`config.mk`:
```
export PLATFORM = ihp-sg13g2
export DESIGN_NAME = pipeline_ctrl
export DESIGN_NICKNAME = d
export VERILOG_FILES = /design/src/rtl/pipeline_ctrl.sv
export SDC_FILE = /design/constraint.sdc
export NUM_CORES = 1
export LEC_CHECK = 0
export BUFFER_PORTS_ARGS = -buffer_cell sg13g2_buf_2
export CAP_MARGIN = 5
export CORE_ASPECT_RATIO = 1.25
export CORE_MARGIN = 20
export CORE_UTILIZATION = 54
export CTS_CLUSTER_DIAMETER = 120
export DETAILED_ROUTE_END_ITERATION = 10
export HOLD_SLACK_MARGIN = 0.06
export PLACE_DENSITY = 0.8
export SLEW_MARGIN = 20
export SYNTH_ARGS = -nofsm -noshare
export SYNTH_HDL_FRONTEND = slang
export SYNTH_SLANG_ARGS = --single-unit
```
`constraint.sdc`:
```
create_clock -name clk -period 1.2 [get_ports clk]
set_input_delay 0.24 -clock clk [delete_from_list [all_inputs] [get_ports clk]]
set_output_delay 0.24 -clock clk [all_outputs]
set_load 0.02 [all_outputs]
```
`src/rtl/pipeline_ctrl.sv`:
```
// Stall/flush sequencer for the 5-stage pipeline: priority stall merge, exception/ERET
// flush with redirect PC, stall-cycle counter and a sticky stuck-stall watchdog.
module pipeline_ctrl #(
    parameter logic [31:0] EXC_VECTOR   = 32'hBFC00380,
    parameter logic [31:0] RESET_PC     = 32'hBFC00000,
    parameter int unsigned FLUSH_CYCLES = 1,
    parameter int unsigned WDOG_LIMIT   = 1023
) (
    input  logic        clk,
    input  logic        rst,
    input  logic        stallreq_if,
    input  logic        stallreq_id,
    input  logic        stallreq_ex,
    input  logic        stallreq_mem,
    input  logic        exc_valid,
    input  logic        exc_eret,
    input  logic [31:0] epc,
    output logic [5:0]  stall,
    output logic        flush,
    output logic [31:0] new_pc,
    output logic [31:0] stall_cnt,
    output logic        wdog_timeout
);

    // state | meaning
    // RUN   | normal operation, stall requests merged, exceptions accepted
    // FLUSH | pipeline registers cleared, all requests ignored

    localparam logic [2:0]  FLUSH_LOAD = 3'(FLUSH_CYCLES - 1);
    localparam logic [15:0] WDOG_MAX   = 16'(WDOG_LIMIT);

    typedef enum logic {ST_RUN, ST_FLUSH} state_t;

    state_t      state;
    state_t      state_next;
    logic        take;
    logic [2:0]  flush_cnt;
    logic [15:0] wdog_cnt;

    always_comb begin
        state_next = state;
        stall      = 6'b000000;
        take       = 1'b0;
        case (state)
            ST_RUN: begin
                // stall is gated by rst so it reads zero while reset is asserted
                if (rst) begin
                    if (stallreq_mem)     stall = 6'b011111;
                    else if (stallreq_ex) stall = 6'b001111;
                    else if (stallreq_id) stall = 6'b000111;
                    else if (stallreq_if) stall = 6'b000011;
                end
                if (exc_valid && !stallreq_mem) begin
                    take       = 1'b1;
                    state_next = ST_FLUSH;
                end
            end
            ST_FLUSH: begin
                if (flush_cnt == 3'd0) state_next = ST_RUN;
            end
            default: state_next = ST_RUN;
        endcase
    end

    always_ff @(posedge clk or negedge rst) begin
        if (!rst) begin
            state     <= ST_RUN;
            flush     <= 1'b0;
            flush_cnt <= 3'd0;
            new_pc    <= RESET_PC;
        end else begin
            state <= state_next;
            if (take) begin
                flush     <= 1'b1;
                flush_cnt <= FLUSH_LOAD;
                new_pc    <= exc_eret ? epc : EXC_VECTOR;
            end else if (state == ST_FLUSH) begin
                if (flush_cnt == 3'd0) flush <= 1'b0;
                else                   flush_cnt <= flush_cnt - 3'd1;
            end
        end
    end

    // stall[0] is zero throughout FLUSH, which also clears the watchdog run length
    always_ff @(posedge clk or negedge rst) begin
        if (!rst) begin
            stall_cnt    <= 32'd0;
            wdog_cnt     <= 16'd0;
            wdog_timeout <= 1'b0;
        end else if (stall[0]) begin
            stall_cnt <= stall_cnt + 32'd1;
            if (wdog_cnt != WDOG_MAX) wdog_cnt <= wdog_cnt + 16'd1;
            if (wdog_cnt + 16'd1 == WDOG_MAX) wdog_timeout <= 1'b1;
        end else begin
            wdog_cnt <= 16'd0;
        end
    end

endmodule

```
==> metrics.md, run 1 <==
| Metric | Value |
|---|---|
| WP data required | 1.41 ns |
| # port buffers | 110 |
| Status | finished, violations left |
| Critical path, cell by cell | nand4_1 > or4_1 > buf_1 > nor4_2 > xor2_1 |
| Die Area | 0.0247 mm2 |
| FF-to-FF End | stall_cnt[26]$_DFFE_PN0P_ |
| Setup TNS | 0 ns |
| Critical path fanouts, max | 5 |
| Post-synth top area share | 0.571 |
| Max Clk Rate | 846 MHz |
| Hold Path Class | in -> reg |
| Leakage | 286 nW |
| Hold Path Cell Cnt | 3 |
| Placed Instances | 554 |
| Routed length per instance | 26.1 um |
| Seq/Total Area, Yosys | 0.571 |
| Yosys reg bits | 86 |
| Synth Instances | 405 |
| Period utilisation layout | 0.985 |
| Design Area, Final | 0.00955 mm2 |
| Combinational share of power | 0.137 |
| Cell Area, Synth | 0.00737 mm2 |
| GRT Total Usage | 0.0831 |
| I/O pins | 112 |
| Yosys Warn Count | 1 |
| Die height | 171 um |
| Clock tree from TritonCTS | done |
| Pin count of the biggest net entering global routing | 17 |
| Footprint of the multi-input gates | 0.00286 mm2 |
| ANT nets after route | 0 |
| Initial antenna violation count | 0 |
| Max clock buf depth | 2 |
| Clock share of power | 0.250 |
| Worst rel slew slack | 0.858 |
| Switching pwr | 1.42 mW |
| Slowest stage delay, CP | 0.28 ns |
| Crit path DAT | 1.40 ns |
| RSZ-0062 raised after global routing | yes |
| DR iter-0 viols | 235 |
| Top post-synthesis cells by count | dfrbpq_1, o21ai_1, inv_1, nand3_1, xnor2_1 |
| DRC violations left | 0 |
| Power, Total | 7.08 mW |
| Dpl hpwl | 11.5 mm |
| Synth Net Count | 445 |
| Routability congestion estimate | 0.596 |
| FILL cells | 553 |
| Final setup fails | 0 |
| Placed Instance Area | 0.00869 mm2 |
| CP startpoint kind | register |
| Largest cells by area after synthesis | dfrbpq_1, o21ai_1, xnor2_1, nand3_1, nand4_1 |
| Worst hold path endpoint | new_pc[1]$_DFFE_PN0P_ |
| Fin nets | 635 |
| Top-count cell post-synth | dfrbpq_1 |
| Post-route minimum period | 1.18 ns |
| Hold WS | 0.0778 ns |
| R2R setup slack | 0.02 ns |
| Vias in the first global route | 3579 |
| Primary FF master, synth | dfrbpq_1 |
| Clock slew at reported path FFs | 0.04 ns |
| Layout Cells excl Fill | 603 |
| CTS Sinks | 86 |
| Routed vias | 3660 |
| Fin. max-slew vios | 0 |
| H-Tree Level Count | 4 |
| WL Metal3 | 7.03 mm |
| Die Wd | 145 um |
| Flop pwr share | 0.614 |
| Final WL | 15.7 mm |
| Root Buffer | buf_4 |
| Reg2reg start | stall_cnt[18]$_DFFE_PN0P_ |
| Initial Util | 0.567 |
| WL Metal4 | 327 um |
| Delay-heaviest family, CP | simple AND/OR/NAND/NOR gates |
| Share of layout cells above drive strength 1 | 0.285 |
| Cell row count | 33 |
| Slowest CP cell | or4_1 |
| Worst-Margin Slew | 0.355 ns |
| Syn avg cell area | 18.2 um2 |
| Peak supply drop | 0.00939 V |
| Synth area leader | dfrbpq_1 |
| Internal power | 5.66 mW |
| Switching Share | 0.201 |
| Unique masters post-synth | 33 |
| Core Box Area | 0.0130 mm2 |
| Clock Skew | 0.00433 ns |
| PwrDens | 742 mW/mm2 |
| Worst Reg-to-Reg Cells | 5 |
| DRT Metal2 WL | 8.39 mm |
| Diode count | 0 |
| Critical path class | reg -> reg |
| Num tapcells | 0 |
| First-pass GRT wire length | 23.0 mm |
| Buffer and inverter count on the worst path | 1 |
| Clk Latency, worst-skew pair | 0.34 ns |
| P&R area growth vs syn | 29.6% |
| Max-cap viol count | 0 |
| Total grt overflow | 0 |
| Drt first pass iters | 4 |
| Inserted Clock Buffers | 17 |
| Register Area | 0.00422 mm2 |
| Failing checks | max-fanout violations |
| Final Hold Fails | 0 |
| Hold Crit Start | epc[1] |
| Max-fanout violation count | 1 |
| Vias per Instance | 6.07 |
| CP endpoint kind | register |
==> worst max-delay path by stage <==
stage | startpoint | to | slack (ns) | depth (start not counted)
CTS | state$_DFF_PN0_ | stall[2] | 0.01 | 4
detailed placement | stallreq_mem | stall_cnt[27]$_DFFE_PN0P_ | -0.08 | 6
global route | state$_DFF_PN0_ | stall_cnt[13]$_DFFE_PN0P_ | -0.05 | 5
floorplan | stall_cnt[4]$_DFFE_PN0P_ | stall_cnt[27]$_DFFE_PN0P_ | 0.07 | 5
global placement | stallreq_mem | stall_cnt[27]$_DFFE_PN0P_ | -0.06 | 6
finish | stall_cnt[18]$_DFFE_PN0P_ | stall_cnt[26]$_DFFE_PN0P_ | 0.02 | 5
==> power groups by stage <==
stage	registers, mW	logic, mW	clock network (mW)
global route	4.37	1.05	1.90
CTS	4.34	0.941	1.78
finish	4.35	0.968	1.77
floorplan	4.52	0.306	0
global placement	4.38	0.896	0
detailed placement	4.38	0.921	0
==> per-layer routing <==
metal   part of all wire  up-vias  GRT usage
Metal1                 -     1852          -
Metal2              0.53     1726      0.214
Metal3              0.45       82      0.129
Metal4             0.021        0   0.000384
Metal5                 0        -          0
==> kinds of logic (layout without fill, tap and decap cells) <==
| group | Yosys count | count (layout) | synth area share |
|---|---|---|---|
| AOI/OAI and AO/OA | 55 | 55 | 0.0687 |
| xor gates and xnor gates | 40 | 40 | 0.0788 |
| buffers and inverters | 58 | 256 | 0.0517 |
| DFF | 86 | 86 | 0.571 |
| muxes | 4 | 4 | 0.00984 |
| other | 1 | 1 | 0.000984 |
| and+or+nand+nor | 161 | 161 | 0.219 |
==> what timing repair did <==
action                                  in CTS  in global routing
hold buffers                                 1                  9
endpoints found under the setup margin       7                 22
gates resized for setup                      5                 18
pin swaps                                    2                  5
setup buffers                                5                  7
hold endpoints to repair                     1                  9
==> state kept, by name, indices dropped and copies added, names as in the netlist <==
| signal | cells |
|---|---|
| flush_cnt | 3 |
| flush | 1 |
| wdog_timeout | 1 |
| stall_cnt | 32 |
| wdog_cnt | 16 |
| new_pc | 32 |
| state | 1 |
==> tightest hold or removal path, stage by stage <==
cell	delay [ns]
buf_2	0.06
nand3_1	0.04
o21ai_1	0.04
==> final cells by class <==
cell class / count / share of cell area
Tie cell: 1 / 0.000760
Clock inverter: 10 / 0.00570
Multi-Input combinational cell: 260 / 0.300
Timing Repair Buffer: 192 / 0.189
Clock buffer: 17 / 0.0410
Inverter: 37 / 0.0217
Sequential cell: 86 / 0.442
==> through the flow <==
| step | utilization | setup WS, ns |
|---|---|---|
| floorplan | - | 0.0729 |
| global placement | 0.669 | -0.0582 |
| detailed placement | 0.669 | -0.0799 |
| CTS | 0.711 | 0.00973 |
| global route | 0.735 | -0.0510 |
| finish | 0.735 | 0.0181 |
==> placed cells by master (no fill, tap or decap), types with 3 or more instances in the layout <==
master / instances
buf_2: 126
dfrbpq_1: 82
buf_1: 48
inv_1: 46
o21ai_1: 43
nand3_1: 36
xnor2_1: 25
nand4_1: 21
buf_8: 20
nand2_1: 18
xor2_1: 15
nor2_1: 14
nand3b_1: 11
and2_1: 10
dlygate4sd3_1: 10
a21oi_1: 9
nor4_2: 8
and4_1: 7
and3_1: 6
nor4_1: 6
nor3_1: 6
nor2b_1: 5
buf_4: 5
mux2_1: 4
dfrbpq_2: 4
or4_1: 3
No activity file was read; power rests on OpenSTA's default activity.
==> inputs of run 2 (changes only) <==
--- a/config.mk
+++ b/config.mk
@@ -9,11 +9,11 @@
 export CAP_MARGIN = 5
 export CORE_ASPECT_RATIO = 1.25
 export CORE_MARGIN = 20
-export CORE_UTILIZATION = 54
+export CORE_UTILIZATION = 55
 export CTS_CLUSTER_DIAMETER = 120
 export DETAILED_ROUTE_END_ITERATION = 10
 export HOLD_SLACK_MARGIN = 0.06
-export PLACE_DENSITY = 0.8
+export PLACE_DENSITY = 0.82
 export SLEW_MARGIN = 20
 export SYNTH_ARGS = -nofsm -noshare
 export SYNTH_HDL_FRONTEND = slang
==> constraint.sdc (replaced) <==
create_clock -name clk -period 1.5 [get_ports clk]
set_input_delay 0.3 -clock clk [delete_from_list [all_inputs] [get_ports clk]]
set_output_delay 0.3 -clock clk [all_outputs]
set_load 0.02 [all_outputs]
==> metrics.md, run 2 (same netlist as run 1, synthesis figures left out) <==
| Metric | Value |
|---|---|
| Status | finished, violations left |
| Failing checks | max-fanout violations |
| Routed length per instance | 25.2 um |
| Clock Skew | 0.00733 ns |
| Share of layout cells above drive strength 1 | 0.248 |
| Initial antenna violation count | 0 |
| # port buffers | 110 |
| PwrDens | 618 mW/mm2 |
| Buffer and inverter count on the worst path | 1 |
| Num tapcells | 0 |
| Hold WS | 0.135 ns |
| H-Tree Level Count | 4 |
| Peak supply drop | 0.00869 V |
| Worst rel slew slack | 0.861 |
| Worst-Margin Slew | 0.349 ns |
| Root Buffer | buf_4 |
| Initial Util | 0.573 |
| Die height | 169 um |
| Layout Cells excl Fill | 560 |
| Setup TNS | 0 ns |
| CP startpoint kind | register |
| CP endpoint kind | register |
| Vias per Instance | 5.93 |
| CTS Sinks | 86 |
| Internal power | 4.48 mW |
| Max clock buf depth | 2 |
| Final WL | 14.1 mm |
| Clock tree from TritonCTS | done |
| First-pass GRT wire length | 22.0 mm |
| Delay-heaviest family, CP | simple AND/OR/NAND/NOR gates |
| Pin count of the biggest net entering global routing | 17 |
| Critical path, cell by cell | nand2b_2 > or4_1 > buf_1 > nor4_1 > xor2_1 |
| Inserted Clock Buffers | 17 |
| Die Area | 0.0243 mm2 |
| R2R setup slack | 0.14 ns |
| Clock share of power | 0.249 |
| Final Util | 0.698 |
| ANT nets after route | 0 |
| Drt first pass iters | 4 |
| Routability congestion estimate | 0.605 |
| Dpl hpwl | 11.6 mm |
| Crit. path cell count | 5 |
| Hold Path Class | in -> reg |
| Fin nets | 592 |
| Total grt overflow | 0 |
| Max-cap viol count | 0 |
| Clk Latency, worst-skew pair | 0.33 ns |
| Die Wd | 144 um |
| Power, Total | 5.55 mW |
| RSZ-0062 raised after global routing | no |
| Commonest cells after routing, fill and taps aside | buf_2, dfrbpq_1, inv_1, o21ai_1, nand3_1 |
| Final Hold Fails | 0 |
| Hold Path Cell Cnt | 3 |
| Post-route minimum period | 1.36 ns |
| Final setup fails | 0 |
| Switching Share | 0.192 |
| Core Box Area | 0.0129 mm2 |
| Routed vias | 3320 |
| Critical path fanouts, max | 7 |
| DR iter-0 viols | 203 |
| Max Clk Rate | 733 MHz |
| Crit path DAT | 1.56 ns |
| Flop pwr share | 0.632 |
| GRT Total Usage | 0.0820 |
| P&R area growth vs syn | 21.9% |
| Worst Reg-to-Reg Cells | 5 |
| I/O pins | 112 |
| DRC violations left | 0 |
| Fin. max-slew vios | 0 |
| Slowest CP cell | or4_1 |
| WP data required | 1.69 ns |
| Period utilisation layout | 0.910 |
| Cell row count | 33 |
| Biggest regs | new_pc (32), stall_cnt (32), wdog_cnt (16) |
| Clock slew at reported path FFs | 0.03 ns |
| Vias in the first global route | 3343 |
| Placed Instances | 533 |
| Slowest stage delay, CP | 0.28 ns |
| Diode count | 0 |
| Combinational share of power | 0.119 |
| Leakage | 297 nW |
| Switching pwr | 1.07 mW |
| Hold-fix buffers, CTS | 0 |
| Commonest non-fill, non-tap cell in the layout | buf_2 |
| Critical path class | reg -> reg |
| Max-fanout violation count | 1 |
run 2: changes by cell type in the layout (fill, tap and decap cells not counted), moves of 3 or more:
cell / previous run / this run
buf_1: 48 / 33
buf_2: 126 / 112
buf_4: 5 / 2
dfrbpq_2: 4 / 0
nor4_2: 8 / 1
nor4_1: 6 / 13
dfrbpq_1: 82 / 86
dlygate4sd3_1: 10 / 0
run 2: worst min-delay path, delay by kind of cell:
family	cells	cell delay, ns
buf+inv	1	0.06
simple gates	1	0.04
compound gates	1	0.04
run 2: worst paths after layout:
check                                     startpoint                        end
setup / recovery                     state$_DFF_PN0_  stall_cnt[21]$_DFFE_PN0P_
setup reg to reg                     state$_DFF_PN0_  stall_cnt[21]$_DFFE_PN0P_
max in group asynchronous                        rst  stall_cnt[11]$_DFFE_PN0P_
hold / removal                               epc[30]     new_pc[30]$_DFFE_PN0P_
min in group asynchronous                        rst     new_pc[26]$_DFFE_PN1P_
hold reg to reg            stall_cnt[31]$_DFFE_PN0P_  stall_cnt[31]$_DFFE_PN0P_
run 2: power by group through the flow:
| stage | clock network [mW] | registers [mW] | logic, mW |
|---|---|---|---|
| final | 1.38 | 3.51 | 0.662 |
| after global routing | 1.49 | 3.53 | 0.722 |
| after global placement | 0 | 3.53 | 0.653 |
| after floorplan | 0 | 3.62 | 0.245 |
| after CTS | 1.41 | 3.51 | 0.670 |
| after detailed placement | 0 | 3.54 | 0.669 |
run 2: routing by layer:
layer	vias up	global-route usage	routed length, um
Metal2	1487	0.205	7580
Metal3	68	0.130	6210
Metal1	1765	-	-
Metal5	-	0	0
Metal4	0	0.000566	308
run 2: per-stage QoR:
| stage | worst slack, ns | cell area, um2 |
|---|---|---|
| detailed placement | 0.0611 | 8530 |
| global placement | 0.133 | 8530 |
| finish | 0.135 | 8980 |
| global route | 0.0549 | 8980 |
| CTS | 0.0940 | 8980 |
| floorplan | 0.364 | 7370 |
run 2: repair_timing:
| item | CTS | global route |
|---|---|---|
| gates resized for setup | 0 | 1 |
| endpoints found under the setup margin | 0 | 2 |
| setup buffers | 0 | 0 |
| hold endpoints to repair | 0 | 0 |
run 2: layout make-up:
type                       instances  area, um2
inverter                          37        203
clock buffer                      17        392
clock inverter                    10       54.4
fill                             598       3890
timing repair buffer             149       1340
multi-input combinational        260       2770
tie                                1       7.26
sequential                        86       4210
==> inputs of run 3 (changes only) <==
--- a/config.mk
+++ b/config.mk
@@ -9,11 +9,12 @@
 export CAP_MARGIN = 5
 export CORE_ASPECT_RATIO = 1.25
 export CORE_MARGIN = 20
-export CORE_UTILIZATION = 55
+export CORE_UTILIZATION = 50
 export CTS_CLUSTER_DIAMETER = 120
 export DETAILED_ROUTE_END_ITERATION = 10
 export HOLD_SLACK_MARGIN = 0.06
-export PLACE_DENSITY = 0.82
+export PLACE_DENSITY = 0.75
+export RECOVER_POWER = 100
 export SLEW_MARGIN = 20
 export SYNTH_ARGS = -nofsm -noshare
 export SYNTH_HDL_FRONTEND = slang
==> constraint.sdc (replaced) <==
create_clock -name clk -period 1.5 [get_ports clk]
set_input_delay 0 -clock clk [delete_from_list [all_inputs] [get_ports clk]]
set_output_delay 0 -clock clk [all_outputs]
set_load 0.02 [all_outputs]
==> metrics.md, run 3 (same netlist as run 1, synthesis figures left out) <==
| Metric | Value |
|---|---|
| Status | finished, violations left |
| Failing checks | max-fanout violations |
| Worst rel slew slack | 0.860 |
| DR iter-0 viols | 179 |
| Initial Util | 0.516 |
| DRT Metal2 WL | 8.60 mm |
| Clk Latency, worst-skew pair | 0.34 ns |
| Routability congestion estimate | 0.588 |
| Post-route minimum period | 1.41 ns |
| Final WL | 16.1 mm |
| Setup slack after layout | 0.0917 ns |
| Clock tree from TritonCTS | done |
| Core Box Area | 0.0143 mm2 |
| Inserted Clock Buffers | 17 |
| Period utilisation layout | 0.939 |
| Hold Path Class | in -> reg |
| Routed vias | 3709 |
| Dpl hpwl | 11.3 mm |
| CTS Sinks | 86 |
| Root Buffer | buf_4 |
| Placed Instances | 531 |
| Footprint of the multi-input gates | 0.00278 mm2 |
| CP startpoint kind | register |
| Commonest cells after routing, fill and taps aside | buf_1, dfrbpq_1, dlygate4sd3_1, buf_2, inv_1 |
| Biggest regs | new_pc (32), stall_cnt (32), wdog_cnt (16) |
| Max-cap viol count | 0 |
| Final setup fails | 0 |
| Pin count of the biggest net entering global routing | 17 |
| # port buffers | 110 |
| Peak supply drop | 0.00954 V |
| GRT Total Usage | 0.0861 |
| ANT nets after route | 0 |
| Hold WS | 0.0740 ns |
| Total grt overflow | 0 |
| WL Metal3 | 7.03 mm |
| Commonest non-fill, non-tap cell in the layout | buf_1 |
| Critical path class | reg -> reg |
| H-Tree Level Count | 4 |
| Num tapcells | 0 |
| Fin nets | 649 |
| Die Wd | 149 um |
| I/O pins | 112 |
| Share of layout cells above drive strength 1 | 0.123 |
| Diode count | 0 |
| DRC violations left | 0 |
| Max-fanout violation count | 1 |
| Vias in the first global route | 3692 |
| Final Hold Fails | 0 |
| Final Util | 0.683 |
| Initial antenna violation count | 0 |
| Clock Skew | 0.00473 ns |
| DP Worst Slack | 0.206 ns |
| PwrDens | 579 mW/mm2 |
| P&R area growth vs syn | 32.3% |
| Setup TNS | 0 ns |
| Vias per Instance | 6.01 |
| Fin. max-slew vios | 0 |
| Layout Cells excl Fill | 617 |
| Design Area, Final | 0.00975 mm2 |
| Drt first pass iters | 4 |
| Clock slew at reported path FFs | 0.03 ns |
| Leakage | 355 nW |
| First-pass GRT wire length | 25.2 mm |
| Critical path fanouts, max | 7 |
| Worst-Margin Slew | 0.350 ns |
| Register Area | 0.00421 mm2 |
| Placed Instance Area | 0.00850 mm2 |
| WP data required | 1.71 ns |
| FILL cells | 654 |
| Die height | 176 um |
| Cell row count | 35 |
| CP endpoint kind | register |
| Die Area | 0.0261 mm2 |
| Max clock buf depth | 2 |
| Max Clk Rate | 710 MHz |
| WL Metal4 | 480 um |
| Power, Total | 5.65 mW |
| Crit path DAT | 1.61 ns |
| Routed length per instance | 26.1 um |
## run 3: cell count changes in the layout (fill, tap and decap cells not counted), sizes merged
cell         delta
dlygate4sd3    +54
buf             +3
## run 3: worst paths after layout
path	endpoint	depth (start not counted)	slack, ns	from
max	new_pc[16]$_DFFE_PN0P_	7	0.09	state$_DFF_PN0_
min	wdog_cnt[15]$_DFFE_PN0P_	4	0.07	stallreq_id
max reg2reg	new_pc[16]$_DFFE_PN0P_	7	0.09	state$_DFF_PN0_
min reg2reg	stall_cnt[31]$_DFFE_PN0P_	1	0.27	stall_cnt[31]$_DFFE_PN0P_
max in group asynchronous	stall_cnt[29]$_DFFE_PN0P_	6	0.26	rst
min in group asynchronous	state$_DFF_PN0_	2	0.32	rst
## run 3: final cells by class
type	count	share of cell area
clock buffer	17	0.0402
clock inverter	10	0.00558
inverter	37	0.0208
multi-input combinational	260	0.285
sequential	86	0.432
tie	1	0.000744
timing repair buffer	206	0.216
## run 3: per-layer routing
layer | part of all wire | vias up | track usage
Metal1 | - | 1885 | -
Metal2 | 0.53 | 1727 | 0.226
Metal3 | 0.44 | 95 | 0.129
Metal4 | 0.030 | 2 | 0.000705
Metal5 | 0.00025 | - | 0
## run 3: repair_timing
item | 4_1_cts | 5_1_grt
endpoints found under the hold margin | 48 | 1
setup buffers | 0 | 5
hold buffers | 53 | 1
gates resized for setup | 0 | 2
setup endpoints to repair | 0 | 11
## run 3: report_power, final
group | switching (mW) | total, mW | internal (mW)
Clock | 0.569 | 1.39 | 0.824
Sequential | 0.123 | 3.51 | 3.39
Combinational | 0.423 | 0.743 | 0.319
Total | 1.12 | 5.65 | 4.53
## run 3: worst max-delay path, cell delays in order (launching register included)
cell           delay [ns]
dfrbpq_1             0.22
nor2_2               0.09
and2_2               0.17
buf_8                0.10
buf_1                0.14
nand3_1              0.12
dlygate4sd3_1        0.41
o21ai_1              0.04
